## config.mk

```make
export PLATFORM = asap7
export DESIGN_NAME = register_array_pq
export DESIGN_NICKNAME = d
export VERILOG_FILES = /design/src/rtl/register_array_pq_pkg.sv /design/src/rtl/register_array_pq_cmp.sv /design/src/rtl/register_array_pq.sv
export SDC_FILE = /design/constraint.sdc
export NUM_CORES = 1
export LEC_CHECK = 0
export BUFFER_PORTS_ARGS = -buffer_cell BUFx3_ASAP7_75t_R
export CAP_MARGIN = 5
export CORE_UTILIZATION = 55
export CORNER = TC
export DETAILED_ROUTE_END_ITERATION = 8
export PLACE_DENSITY = 0.86
export RECOVER_POWER = 100
export SYNTH_ARGS = -nofsm -noshare
export SYNTH_HDL_FRONTEND = slang
export SYNTH_SLANG_ARGS = --single-unit
```

## constraint.sdc

```tcl
# times in ps, capacitances in fF
create_clock -name i_CLK -period 2180 [get_ports i_CLK]
set_clock_uncertainty 15 [all_clocks]
set_input_delay 545 -clock i_CLK [delete_from_list [all_inputs] [get_ports i_CLK]]
set_output_delay 545 -clock i_CLK [all_outputs]
set_load 2 [all_outputs]
```

## src/rtl/register_array_pq_pkg.sv

```systemverilog
`default_nettype none
// ============================================================================
//  Module   : register_array_pq_pkg
//  Brief    : Shared types and helpers for the register-array priority queue.
//  Revision : 1.0 - initial release
// ============================================================================
package register_array_pq_pkg;

    // Operation selected for the current cycle, after priority decode
    typedef enum logic [2:0] {
        OP_IDLE    = 3'd0,
        OP_PUSH    = 3'd1,
        OP_POP     = 3'd2,
        OP_REPLACE = 3'd3,
        OP_FLUSH   = 3'd4
    } op_e;

    // Width needed to hold a count of 0..depth
    function automatic int cnt_w(input int depth);
        return $clog2(depth + 1);
    endfunction

endpackage
`default_nettype wire

```

## src/rtl/register_array_pq_cmp.sv

```systemverilog
`default_nettype none
// ============================================================================
//  Module   : register_array_pq_cmp
//  Brief    : Per-slot "stays ahead" compare: slot is live and its key beats
//             or equals the incoming key. Ties keep the existing entry ahead,
//             which gives FIFO order among equal keys.
//  Revision : 1.0 - initial release
// ============================================================================
module register_array_pq_cmp #(
    parameter int KEY_WIDTH = 16,
    parameter int MAX_FIRST = 1
) (
    input  logic [KEY_WIDTH-1:0] i_slot_key,
    input  logic                 i_slot_valid,
    input  logic [KEY_WIDTH-1:0] i_new_key,
    output logic                 o_ahead
);

    if (MAX_FIRST != 0) begin : g_max
        assign o_ahead = i_slot_valid && (i_slot_key >= i_new_key);
    end else begin : g_min
        assign o_ahead = i_slot_valid && (i_slot_key <= i_new_key);
    end

endmodule
`default_nettype wire

```

## src/rtl/register_array_pq.sv

```systemverilog
`default_nettype none
// ============================================================================
//  Module   : register_array_pq
//  Brief    : Sorted register-array priority queue with per-slot valid bits,
//             key/payload split, max- or min-first ordering and flush.
//             Slot 0 always holds the highest-priority live entry.
//  Options  : REGISTER_ARRAY_PQ_STATS_EN adds o_peak (count high-water mark).
//  Revision : 1.0 - initial release
// ============================================================================
module register_array_pq
    import register_array_pq_pkg::*;
#(
    parameter int QUEUE_SIZE = 8,
    parameter int KEY_WIDTH  = 16,
    parameter int DATA_WIDTH = 16,
    parameter int MAX_FIRST  = 1
) (
    input  logic                              i_CLK,
    input  logic                              i_RSTn,
    input  logic                              i_flush,
    input  logic                              i_push,
    input  logic                              i_pop,
    input  logic [KEY_WIDTH-1:0]              i_key,
    input  logic [DATA_WIDTH-1:0]             i_data,
    output logic                              o_full,
    output logic                              o_empty,
    output logic [$clog2(QUEUE_SIZE+1)-1:0]   o_count,
    output logic [KEY_WIDTH-1:0]              o_key,
    output logic [DATA_WIDTH-1:0]             o_data,
    output logic                              o_drop
`ifdef REGISTER_ARRAY_PQ_STATS_EN
    ,
    output logic [$clog2(QUEUE_SIZE+1)-1:0]   o_peak
`endif
);

    localparam int c_CNT_W = cnt_w(QUEUE_SIZE);

    logic                  valid_q [QUEUE_SIZE];
    logic                  valid_d [QUEUE_SIZE];
    logic [KEY_WIDTH-1:0]  key_q   [QUEUE_SIZE];
    logic [KEY_WIDTH-1:0]  key_d   [QUEUE_SIZE];
    logic [DATA_WIDTH-1:0] data_q  [QUEUE_SIZE];
    logic [DATA_WIDTH-1:0] data_d  [QUEUE_SIZE];
    logic [c_CNT_W-1:0]    count_q, count_d;
    logic                  drop_q, drop_d;

    logic [QUEUE_SIZE-1:0] w_ahead;
    logic [c_CNT_W-1:0]    w_pos_push;
    logic [c_CNT_W-1:0]    w_pos_repl;
    logic                  w_full, w_empty;
    op_e                   w_op;

    assign w_full  = (count_q == c_CNT_W'(QUEUE_SIZE));
    assign w_empty = (count_q == '0);

    // Thermometer of slots that stay ahead of the incoming key
    for (genvar i = 0; i < QUEUE_SIZE; i++) begin : g_cmp
        register_array_pq_cmp #(
            .KEY_WIDTH (KEY_WIDTH),
            .MAX_FIRST (MAX_FIRST)
        ) u_cmp (
            .i_slot_key   (key_q[i]),
            .i_slot_valid (valid_q[i]),
            .i_new_key    (i_key),
            .o_ahead      (w_ahead[i])
        );
    end

    // Insert position = population of the thermometer; for a replace the head
    // leaves first, so slot 0's contribution is removed (thermometer shape
    // guarantees slot 0 is set whenever any other slot is).
    always_comb begin
        w_pos_push = '0;
        for (int i = 0; i < QUEUE_SIZE; i++) begin
            w_pos_push = w_pos_push + c_CNT_W'(w_ahead[i]);
        end
        w_pos_repl = w_pos_push - c_CNT_W'(w_ahead[0]);
    end

    // Priority decode; no-op cases (pop empty, push full) collapse to idle
    always_comb begin
        w_op   = OP_IDLE;
        drop_d = 1'b0;
        if (i_flush) begin
            w_op = OP_FLUSH;
        end else if (i_push && i_pop) begin
            w_op = w_empty ? OP_PUSH : OP_REPLACE;
        end else if (i_push) begin
            if (w_full) drop_d = 1'b1;
            else        w_op   = OP_PUSH;
        end else if (i_pop) begin
            if (!w_empty) w_op = OP_POP;
        end
    end

    // Per-slot shift/insert mux
    for (genvar i = 0; i < QUEUE_SIZE; i++) begin : g_slot
        logic                  prv_v, nxt_v;
        logic [KEY_WIDTH-1:0]  prv_k, nxt_k;
        logic [DATA_WIDTH-1:0] prv_d, nxt_d;
        logic                  v_d;
        logic [KEY_WIDTH-1:0]  k_d;
        logic [DATA_WIDTH-1:0] d_d;

        if (i == 0) begin : g_bot
            assign prv_v = 1'b0;
            assign prv_k = '0;
            assign prv_d = '0;
        end else begin : g_prv
            assign prv_v = valid_q[i-1];
            assign prv_k = key_q[i-1];
            assign prv_d = data_q[i-1];
        end

        if (i == QUEUE_SIZE - 1) begin : g_top
            assign nxt_v = 1'b0;
            assign nxt_k = '0;
            assign nxt_d = '0;
        end else begin : g_nxt
            assign nxt_v = valid_q[i+1];
            assign nxt_k = key_q[i+1];
            assign nxt_d = data_q[i+1];
        end

        // Select the next content of this slot from hold/neighbour/new entry
        always_comb begin
            v_d = valid_q[i];
            k_d = key_q[i];
            d_d = data_q[i];
            unique case (w_op)
                OP_FLUSH: begin
                    v_d = 1'b0;
                    k_d = '0;
                    d_d = '0;
                end
                OP_PUSH: begin
                    if (c_CNT_W'(i) == w_pos_push) begin
                        v_d = 1'b1;
                        k_d = i_key;
                        d_d = i_data;
                    end else if (c_CNT_W'(i) > w_pos_push) begin
                        v_d = prv_v;
                        k_d = prv_k;
                        d_d = prv_d;
                    end
                end
                OP_POP: begin
                    v_d = nxt_v;
                    k_d = nxt_k;
                    d_d = nxt_d;
                end
                OP_REPLACE: begin
                    if (c_CNT_W'(i) < w_pos_repl) begin
                        v_d = nxt_v;
                        k_d = nxt_k;
                        d_d = nxt_d;
                    end else if (c_CNT_W'(i) == w_pos_repl) begin
                        v_d = 1'b1;
                        k_d = i_key;
                        d_d = i_data;
                    end
                end
                default: ;
            endcase
        end

        assign valid_d[i] = v_d;
        assign key_d[i]   = k_d;
        assign data_d[i]  = d_d;
    end

    // Live-entry counter
    always_comb begin
        count_d = count_q;
        unique case (w_op)
            OP_FLUSH: count_d = '0;
            OP_PUSH:  count_d = count_q + 1'b1;
            OP_POP:   count_d = count_q - 1'b1;
            default:  ;
        endcase
    end

    // State registers
    always_ff @(posedge i_CLK or negedge i_RSTn) begin
        if (!i_RSTn) begin
            for (int i = 0; i < QUEUE_SIZE; i++) begin
                valid_q[i] <= 1'b0;
                key_q[i]   <= '0;
                data_q[i]  <= '0;
            end
            count_q <= '0;
            drop_q  <= 1'b0;
        end else begin
            for (int i = 0; i < QUEUE_SIZE; i++) begin
                valid_q[i] <= valid_d[i];
                key_q[i]   <= key_d[i];
                data_q[i]  <= data_d[i];
            end
            count_q <= count_d;
            drop_q  <= drop_d;
        end
    end

`ifdef REGISTER_ARRAY_PQ_STATS_EN
    logic [c_CNT_W-1:0] peak_q, peak_d;

    assign peak_d = (count_d > peak_q) ? count_d : peak_q;

    // High-water mark of count; only reset clears it
    always_ff @(posedge i_CLK or negedge i_RSTn) begin
        if (!i_RSTn) peak_q <= '0;
        else         peak_q <= peak_d;
    end

    assign o_peak = peak_q;
`endif

    assign o_full  = w_full;
    assign o_empty = w_empty;
    assign o_count = count_q;
    assign o_key   = valid_q[0] ? key_q[0]  : '0;
    assign o_data  = valid_q[0] ? data_q[0] : '0;
    assign o_drop  = drop_q;

endmodule
`default_nettype wire

```

==> flow_metrics.env, run 1 <==
export IMPL_synth_seq_area_share=0.297
export IMPL_io_pins=76
export IMPL_gp_congestion=0.652
export IMPL_cpMaxStageDelayCell="AO21x1"
export IMPL_cts_made_buffers=17
export IMPL_synth_area_leaders="DFFASRHQNx1, AO221x1, OA31x2"
export IMPL_die_h_um=27.0
export IMPL_ant_nets=0
export IMPL_cts_sinks=269
export IMPL_fillers=2920
export IMPL_nets=2782
export IMPL_reg2reg_from="g_slot[1].prv_v"
export IMPL_clk_root_buffer_cell="BUFx8"
export IMPL_ys_ff_latch=269
export IMPL_initial_core_util=0.554
export IMPL_coreArea_um2=620
export IMPL_multi_input_area_um2=207
export IMPL_die_x_um=27.0
export IMPL_cts_setup_buffers=0
export IMPL_reg2reg_to="g_slot[3].nxt_k[10]"
export IMPL_status="finished, violations left"
export IMPL_p_leak_uw=0.261
export IMPL_setup_viol_count_final=0
export IMPL_htreeDepth=1
export IMPL_tightest_slew_ps=580
export IMPL_cts_hold_fix_buffers=0
export IMPL_fmax_mhz=582
export IMPL_worstSetupStartpointType="input pin"
export IMPL_hold_start="g_slot[1].nxt_d[12]"
export IMPL_dpl_hpwl_um=6630
export IMPL_fin_crit_ps=1719
export IMPL_vias=30816
export IMPL_yosysTopAreaCell="DFFASRHQNx1"
export IMPL_cp_data_arrival_time_ps=1768
export IMPL_crit_path_end_kind="register"
export IMPL_worst_path_largest_cell_delay_ps=129
export IMPL_worst_ep_required_time_ps=2229
export IMPL_violations="capacitance limit, slew limit"
export IMPL_synth_cell_types=46
export IMPL_cp_cell_sequence="BUFx2, OA22x2, AND4x1, AND4x1, AOI211x1, INVx1, FAx1, INVx1, FAx1, INVx1, FAx1, INVx1, FAx1, BUFx2, NOR2x1, AND4x1, OA31x2, AO21x1, BUFx2, OA31x2"
export IMPL_grt_pass1_vias=26443
export IMPL_hold_path_class="reg2reg"
export IMPL_maxCapViolCount=2
export IMPL_wl_per_cell_um=3.73
export IMPL_drt_pre_antenna_iters=5
export IMPL_async_reset_ff_frac=1.00
export IMPL_final_util=0.573
export IMPL_drt_iter0_markers=1171
export IMPL_final_cell_mix="DFFASRHQNx1, TIEHIx1, INVx1"
export IMPL_crit_buf_inv=7
export IMPL_whs_endpoint="g_slot[1].nxt_d[12]"
export IMPL_grt_setup_unrepaired="no"
export IMPL_area_growth_pct=3.45
export IMPL_grt_pass1_wl_um=15700
export IMPL_maxSlewViolCount=378
export IMPL_wl_m2_um=2660
export IMPL_grt_total_usage=0.171
export IMPL_r2r_cells=19
export IMPL_routed_wirelength_um=10900
export IMPL_cts_tree="done"
export IMPL_finalCritPeriodShare=0.789
export IMPL_io_buffer_count=75
export IMPL_clk_pin_slew_ps=21
export IMPL_synth_area_um2=343
export IMPL_ff2ff_setup_slack_ps=831
export IMPL_dr_wl_m4_um=2490
export IMPL_finalPower_uw=1080
export IMPL_ys_warnings_count=1
export IMPL_insertion_delay_ps=90
export IMPL_cp_max_fo=46
export IMPL_critPathTopFamily="compound AO/OA/AOI/OAI gates"
export IMPL_antenna_cells=0
export IMPL_avgSynthCellArea_um2=0.131
export IMPL_seqCellArea_um2=102
export IMPL_setup_tns_ps=0
export IMPL_synthFlopType="DFFASRHQNx1"
export IMPL_grt_overflow=0
export IMPL_vdd_drop_max_mv=1.99
export IMPL_wl_m3_um=5130
export IMPL_relSlewSlack=-0.811
export IMPL_grt_max_degree=137
export IMPL_syn_instance_count=2623
export IMPL_viasPerCell=10.5
export IMPL_min_path_cells=1
export IMPL_top_layer_used="M7"
export IMPL_synth_top_area_frac=0.297
export IMPL_finalHoldViolCount=0
export IMPL_layout_drive_gt1_share=0.284
export IMPL_clock_path_buffers=3
export IMPL_power_density_mw_per_mm2=3050
export IMPL_cts_resized=0
export IMPL_die_area_um2=728
export IMPL_worstSetupPathType="in2reg"
export IMPL_drc=0
export IMPL_rows=92
==> logic make-up after synthesis <==
| family | synth area share |
|---|---|
| buffers and inverters | 0.0990 |
| adder cells (fa/ha/maj) | 0.0144 |
| XOR/XNOR | 0.0122 |
| flip-flops | 0.297 |
| AND/OR/NAND/NOR | 0.199 |
| AO/OA/AOI/OAI | 0.378 |
| other | 0.000127 |
==> through the flow <==
step	hold WS (ps)	worst slack [ps]	instance area (µm²)	std cells
finish	47.5	461	355	2934
floorplan	45.3	767	355	2891
global route	48.1	450	355	2934
detailed placement	47.7	580	349	2905
global placement	47.1	595	349	2903
CTS	47.2	668	356	2934
==> cells in the mapped netlist, drive strengths merged, types with 5 or more instances <==
master and n:
AOI221 7, OA211 132, INV 266, OA22 32, XOR2 5, DFFASRHQN 269, AND3 215, XNOR2 21
AO222 39, AOI22 36, OR4 7, AO21 132, AOI211 6, OAI21 6, OA31 96, AOI21 79
AND2 49, AND4 107, OA21 165, AO32 37, NOR2 41, NAND2 225, MAJ 30, FA 5
AO221 146, OR3 80, OR2 27, AO22 21, OA222 27, BUF 293, OAI22 9
==> power by group <==
group	internal, µW	switching [µW]	total [µW]
clock network	60.5	57.3	118
registers	222	79.6	301
logic	270	392	662
==> worst max path at each step <==
stage          startpoint                  end  slack [ps]  depth (start not counted)
2_1_floorplan    i_key[1]  g_slot[3].nxt_k[15]         767                         26
3_3_place_gp    i_key[15]  g_slot[3].nxt_k[11]         595                         20
3_5_place_dp    i_key[15]  g_slot[3].nxt_k[10]         580                         20
4_1_cts         i_key[15]   g_slot[3].nxt_k[8]         668                         20
5_1_grt         i_key[15]   g_slot[4].nxt_k[6]         450                         21
6_report        i_key[15]  g_slot[3].nxt_k[10]         461                         20
==> state kept, by name, indices dropped and copies added, names as in the netlist <==
register / count
g_slot.nxt_d: 112
g_slot.nxt_k: 112
g_slot.prv_d: 16
g_slot.prv_k: 16
g_slot.nxt_v: 7
o_count: 4
g_slot.prv_v: 1
o_drop: 1
==> layer usage <==
metal,vias up,GRT usage
M7,-,0.00153
M6,2,0
M5,57,0.0501
M4,685,0.0758
M3,4544,0.343
M2,15802,0.371
M1,9726,-
==> area by class of cell <==
cell class	instances	area share
Sequential cell	269	0.287
Multi-Input combinational cell	1794	0.583
Clock inverter	6	0.00226
Clock buffer	23	0.0172
Tie cell	269	0.0331
Tap cell	184	0.0151
Timing Repair Buffer	123	0.0288
Inverter	266	0.0328
==> worst reg2reg max path, stage by stage, from the launching register on <==
cell and delay (ps):
DFFASRHQNx1 56, BUFx2 96, INVx1 62, OA211x2 54, AOI211x1 63, INVx1 65
FAx1 78, INVx1 24, FAx1 58, INVx1 22, FAx1 28, INVx1 21
FAx1 49, BUFx2 44, NOR2x1 47, AND4x1 44, OA31x2 94, AO21x1 133
BUFx2 131, OA31x2 141
Note: power is estimated with default switching activity, not from simulation.
==> run 2: changes to the inputs <==
- PLACE_DENSITY: 0.86 -> 0.89
- clock period: 2180 -> 1520 ps (I/O delays scaled with it)
==> run 2 against run 1 <==
  * Non-clock buffer count increased by 21
  * Die area unchanged
  * Via count shrank 0.40%
  * Clock-buffer cell count rose by 2
  * The run still ends with capacitance limit, slew limit unresolved
  * Final area up 0.69%
  * Clock power increased by 42%
  * Sequential share of layout area fell by 0.20 points
  * Worst hold slack improved by 1.1 ps
  * Sequential cell count did not move
  * First-iteration DRC count is 6.3% higher
==> flow_metrics.env, run 2 (synthesis results as in run 1) <==
export IMPL_status="finished, violations left"
export IMPL_violations="capacitance limit, slew limit"
export IMPL_viasPerCell=10.4
export IMPL_finalCritPeriodShare=0.916
export IMPL_die_h_um=27.0
export IMPL_cts_sinks=269
export IMPL_ant_nets=0
export IMPL_insertion_delay_ps=95
export IMPL_crit_buf_inv=7
export IMPL_cts_hold_fix_buffers=0
export IMPL_dpl_hpwl_um=6550
export IMPL_relSlewSlack=-0.900
export IMPL_cp_cell_sequence="BUFx2, OA22x2, AND4x1, AND4x1, AOI211x1, INVx1, FAx1, INVx1, FAx1, INVx1, FAx1, INVx1, FAx1, BUFx2, OR3x1, AO21x1, BUFx2, AO21x1, OA31x2"
export IMPL_cts_resized=0
export IMPL_grt_max_degree=149
export IMPL_fillers=2747
export IMPL_drc=0
export IMPL_maxCapViolCount=2
export IMPL_grt_pass1_vias=26852
export IMPL_p_sw_uw=751
export IMPL_worst_ep_required_time_ps=1573
export IMPL_drt_pre_antenna_iters=5
export IMPL_finalHoldViolCount=0
export IMPL_grt_pass1_wl_um=15300
export IMPL_tightest_slew_ps=608
export IMPL_io_buffer_count=75
export IMPL_grt_setup_unrepaired="no"
export IMPL_worstSetupStartpointType="input pin"
export IMPL_crit_path_end_kind="register"
export IMPL_rows=92
export IMPL_fin_crit_ps=1393
export IMPL_clk_pin_slew_ps=16
export IMPL_setup_viol_count_final=0
export IMPL_cts_tree="done"
export IMPL_coreArea_um2=620
export IMPL_worst_path_largest_cell_delay_ps=149
export IMPL_p_sw_frac=0.485
export IMPL_drt_iter0_markers=1245
export IMPL_final_cell_mix="DFFASRHQNx1, TIEHIx1, INVx1"
export IMPL_layout_drive_gt1_share=0.290
export IMPL_hold_path_class="reg2reg"
export IMPL_cpMaxStageDelayCell="OR3x1"
export IMPL_cts_made_buffers=17
export IMPL_area_growth_pct=4.15
export IMPL_routed_wirelength_um=10500
export IMPL_antenna_cells=0
export IMPL_fmax_mhz=718
export IMPL_intPower_uw=796
export IMPL_vias=30693
export IMPL_setup_tns_ps=0
export IMPL_maxSlewViolCount=450
export IMPL_nets=2803
export IMPL_die_x_um=27.0
export IMPL_pwr_share_clk=0.108
export IMPL_cts_setup_buffers=0
export IMPL_power_density_mw_per_mm2=4330
export IMPL_grt_total_usage=0.165
export IMPL_clock_path_buffers=3
export IMPL_dpl_cell_area_um2=352
export IMPL_pwr_share_seq=0.277
export IMPL_cp_max_fo=43
export IMPL_share_comb_of_total_power=0.614
export IMPL_wl_per_cell_um=3.56
export IMPL_fin_area_um2=357
export IMPL_gp_congestion=0.657
export IMPL_clk_root_buffer_cell="BUFx8"
export IMPL_cp_data_arrival_time_ps=1446
export IMPL_io_pins=76
export IMPL_vdd_drop_max_mv=3.53
export IMPL_htreeDepth=1
export IMPL_grt_overflow=0
export IMPL_critPathTopFamily="buffers and inverters"
export IMPL_initial_core_util=0.554
export IMPL_p_leak_uw=0.266
export IMPL_die_area_um2=728
export IMPL_worstSetupPathType="in2reg"
## run 2: cell count changes in the layout (fill, tap and decap cells not counted), sizes merged
cell and change:
CKINVDC -1, INV -1, BUF +23
## run 2: cell type report
type                            count  area, µm²  area share
Tap cell                          184       5.37      0.0150
Inverter                          266       11.6      0.0325
Clock inverter                      4      0.394     0.00110
Multi-Input combinational cell   1794        207       0.580
Sequential cell                   269        102       0.285
Tie cell                          269       11.8      0.0329
Timing Repair Buffer              144       12.8      0.0359
Clock buffer                       25       6.30      0.0176
## run 2: layer usage
layer	vias up	GRT usage	wire [µm]
M1	9769	-	-
M2	15523	0.372	2500
M3	4693	0.324	4870
M4	666	0.0670	2540
M5	40	0.0490	557
M6	2	0.000933	38
M7	-	0.000381	2
## run 2: metrics by stage
stage           util  total power (µW)  std cells  setup WS [ps]  hold WS (ps)
2_1_floorplan      -              1210       2891            272          45.3
3_3_place_gp   0.567              1330       2924            211          47.5
3_5_place_dp   0.567              1350       2924            195          48.0
4_1_cts        0.578              1520       2953            280          48.0
5_1_grt        0.577              1570       2955            130          50.3
6_report       0.577              1550       2955            127          48.6
## run 2: worst reg2reg max path: stages, from the launching register on
cell         delay (ps)
DFFASRHQNx1          56
BUFx2                96
INVx1                55
OA211x2              54
AOI211x1             68
INVx1                74
FAx1                 80
INVx1                24
FAx1                 57
INVx1                21
FAx1                 28
INVx1                24
FAx1                 36
BUFx2               102
OR3x1               157
AO21x1               60
BUFx2                85
AO21x1               49
OA31x2               29
## run 2: power by group through the flow
stage / combinational [µW] / clock [µW] / sequential [µW]
after global placement: 904 / 0 / 425
after floorplan: 801 / 0 / 406
after CTS: 926 / 165 / 424
after global routing: 965 / 172 / 432
final: 950 / 168 / 429
after detailed placement: 922 / 0 / 427
## run 2: worst paths after layout
path                                     from                   to  slack (ps)  cells past startpoint
hold reg to reg            g_slot[1].nxt_d[0]   g_slot[1].nxt_d[0]          49                      1
setup reg to reg              g_slot[1].prv_v   g_slot[5].nxt_k[1]         326                     18
hold / removal             g_slot[1].nxt_d[0]   g_slot[1].nxt_d[0]          49                      1
max in group asynchronous              i_RSTn  g_slot[5].nxt_d[13]         575                      3
setup / recovery                    i_key[15]   g_slot[5].nxt_k[1]         127                     19
min in group asynchronous              i_RSTn  g_slot[3].nxt_k[10]         394                      1
==> run 3: changes to the inputs <==
- SLEW_MARGIN: default -> 20
- SYNTH_HIERARCHICAL: default -> 1
- SYNTH_MINIMUM_KEEP_SIZE: default -> 0
==> run 3 against run 2 <==
  * The run ends with slew limit unresolved
  * Worst hold slack gained 0.23 ps
  * Cell count shrank 2.4%
  * Synthesized area shrank 8.2%
  * Clock-buffer cell count shrank 2
  * Sequential share of layout area grew 1.9 points
  * Die area shrank 7.6%
  * First-iteration DRC count shrank 28%
  * Non-clock buffer count shrank 14
  * Combinational power shrank 13%
  * Synthesized cell count shrank 5.7%
  * Critical path type unchanged
  * Largest cell class unchanged
==> flow_metrics.env, run 3 <==
export IMPL_clock_path_buffers=3
export IMPL_crit_buf_inv=8
export IMPL_routed_wirelength_um=7940
export IMPL_crit_path_frequent_cell="FAx1"
export IMPL_vdd_drop_max_mv=2.24
export IMPL_grt_overflow=0
export IMPL_area_growth_pct=6.27
export IMPL_clk_root_buffer_cell="BUFx8"
export IMPL_finalCritPeriodShare=0.948
export IMPL_status="finished, violations left"
export IMPL_pwr_share_seq=0.300
export IMPL_hold_path_class="reg2reg"
export IMPL_yosysTopAreaCell="DFFASRHQNx1"
export IMPL_gp_congestion=0.647
export IMPL_final_cell_mix="INVx1, DFFASRHQNx1, TIEHIx1"
export IMPL_drc=0
export IMPL_viasPerCell=8.86
export IMPL_crit_path_end_kind="register"
export IMPL_syn_instance_count=2474
export IMPL_worstSetupPathType="in2reg"
export IMPL_critPathTopFamily="adder cells"
export IMPL_synth_top_area_frac=0.324
export IMPL_cts_made_buffers=17
export IMPL_cp_data_arrival_time_ps=1489
export IMPL_relSlewSlack=-0.148
export IMPL_drt_iter0_markers=895
export IMPL_tightest_slew_ps=367
export IMPL_cts_tree="done"
export IMPL_grt_pass1_vias=23066
export IMPL_vias=25542
export IMPL_yosysMostFrequentCell="INVx1"
export IMPL_die_h_um=25.9
export IMPL_nets=2738
export IMPL_fillers=2623
export IMPL_async_reset_ff_frac=1.00
export IMPL_grt_pass1_wl_um=12100
export IMPL_grt_total_usage=0.137
export IMPL_cpMaxStageDelayCell="FAx1"
export IMPL_ant_nets=0
export IMPL_share_comb_of_total_power=0.584
export IMPL_die_area_um2=672
export IMPL_finalPower_uw=1420
export IMPL_cp_max_fo=18
export IMPL_cts_setup_buffers=0
export IMPL_dpl_cell_area_um2=328
export IMPL_p_sw_frac=0.450
export IMPL_worst_path_largest_cell_delay_ps=158
export IMPL_fmax_mhz=694
export IMPL_ys_ff_latch=269
export IMPL_power_density_mw_per_mm2=4240
export IMPL_rows=88
export IMPL_setup_viol_count_final=0
export IMPL_synth_seq_area_share=0.324
export IMPL_grt_max_degree=147
export IMPL_dpl_hpwl_um=5480
export IMPL_p_leak_uw=0.239
export IMPL_worstSetupStartpointType="input pin"
export IMPL_maxCapViolCount=0
export IMPL_wl_m2_um=2140
export IMPL_setup_tns_ps=0
export IMPL_whs_ps=48.9
export IMPL_drt_pre_antenna_iters=6
export IMPL_fin_crit_ps=1441
export IMPL_layout_drive_gt1_share=0.290
export IMPL_cts_hold_fix_buffers=0
export IMPL_intPower_uw=780
export IMPL_worst_ep_required_time_ps=1568
export IMPL_initial_core_util=0.556
export IMPL_wl_per_cell_um=2.75
export IMPL_coreArea_um2=567
export IMPL_synth_area_um2=315
export IMPL_pwr_share_clk=0.116
export IMPL_io_buffer_count=75
export IMPL_htreeDepth=1
export IMPL_p_sw_uw=637
export IMPL_wl_m3_um=4300
export IMPL_finalHoldViolCount=0
export IMPL_cp_cell_sequence="BUFx3, XNOR2x1, OA211x2, OA211x2, AO221x1, AO21x1, INVx1, FAx1, FAx1, INVx1, FAx1, BUFx2, INVx2, NAND2x1, AO221x1, AO22x1, AOI22x1, BUFx2, BUFx6f, BUFx6f, OA222x2, AOI21x1"
export IMPL_synth_area_leaders="DFFASRHQNx1, INVx1, NAND2x1"
export IMPL_grt_setup_unrepaired="no"
export IMPL_clk_pin_slew_ps=16
export IMPL_cts_resized=0
export IMPL_avgSynthCellArea_um2=0.127
export IMPL_antenna_cells=0
export IMPL_layout_cells_most_common="INVx1"
export IMPL_dr_wl_m4_um=1220
export IMPL_synthFlopType="DFFASRHQNx1"
export IMPL_insertion_delay_ps=92
export IMPL_synth_cell_types=46
export IMPL_maxSlewViolCount=224
export IMPL_violations="slew limit"
export IMPL_die_x_um=25.9
export IMPL_cts_sinks=269
export IMPL_fin_area_um2=335
export IMPL_ys_warnings_count=40
export IMPL_io_pins=76
export IMPL_ys_top_cells_by_count="INVx1, DFFASRHQNx1, NAND2x1"
==> run 3: changes by cell type in the layout (fill, tap and decap cells not counted), sizes merged, moves of 29 or more <==
cell | previous run | this run
AO22 | 21 | 58
XNOR2 | 21 | 62
AND4 | 107 | 45
OA31 | 96 | 4
INV | 270 | 460
AOI21 | 79 | 110
OA211 | 132 | 87
OA222 | 27 | 65
AND3 | 215 | 29
NOR2 | 41 | 70
AO222 | 39 | 9
AO21 | 132 | 46
AND2 | 49 | 151
==> run 3: layout make-up <==
cell class | instances | area, µm² | area share
sequential | 269 | 102 | 0.305
clock buffer | 23 | 5.99 | 0.0179
timing repair buffer | 130 | 11.3 | 0.0338
tap | 176 | 5.13 | 0.0153
tie | 269 | 11.8 | 0.0351
clock inverter | 6 | 0.831 | 0.00248
inverter | 455 | 19.9 | 0.0596
multi-input combinational | 1555 | 178 | 0.531
==> run 3: logic make-up after synthesis <==
logic type      count (synthesis)  synth area share
compound gates                837             0.340
buf+inv                       649             0.112
simple gates                  635             0.180
flops                         269             0.324
xor+xnor                       71            0.0384
fa+ha+maj                      12           0.00592
other cells                     1          0.000139
==> run 3: per-layer routing <==
metal,GRT usage,share of wire
M4,0.0218,0.15
M7,0,0
M5,0.0281,0.034
M3,0.315,0.54
M2,0.296,0.27
M6,0,0.00088
==> run 3: worst register-to-register path, delay by kind of cell (launching register included) <==
kind | cells | stage delay, ps
adders and majority gates | 3 | 431
DFF | 1 | 59
and+or+nand+nor | 2 | 62
buffers and inverters | 9 | 404
AOI/OAI and AO/OA | 7 | 263
==> run 3: final timing paths <==
kind                                             to  cells past startpoint  slack, ps           startpoint
worst max register to register   g_slot[1].nxt_k[1]                     21        257      g_slot[1].prv_v
worst max-delay path             g_slot[1].nxt_k[1]                     22         79             i_key[7]
worst min-delay path            g_slot[1].prv_d[13]                      1         49  g_slot[1].prv_d[13]
max in group asynchronous        g_slot[5].nxt_k[4]                      3        712               i_RSTn
min in group asynchronous       g_slot[0].nxt_d[12]                      1        317               i_RSTn
worst min register to register  g_slot[1].prv_d[13]                      1         49  g_slot[1].prv_d[13]
==> run 3: through the flow <==
stage                util  cells  setup slack [ps]
floorplan               -   2742               420
global placement    0.578   2845               114
detailed placement  0.579   2847              72.8
CTS                 0.591   2876               164
global route        0.590   2883              56.0
finish              0.590   2883              79.2
==> run 3: power by group through the flow <==
stage          logic, µW  registers, µW  clock network, µW
2_1_floorplan        716            405                  0
3_3_place_gp         787            425                  0
3_5_place_dp         811            426                  0
4_1_cts              812            423                164
5_1_grt              853            429                170
6_report             828            425                165
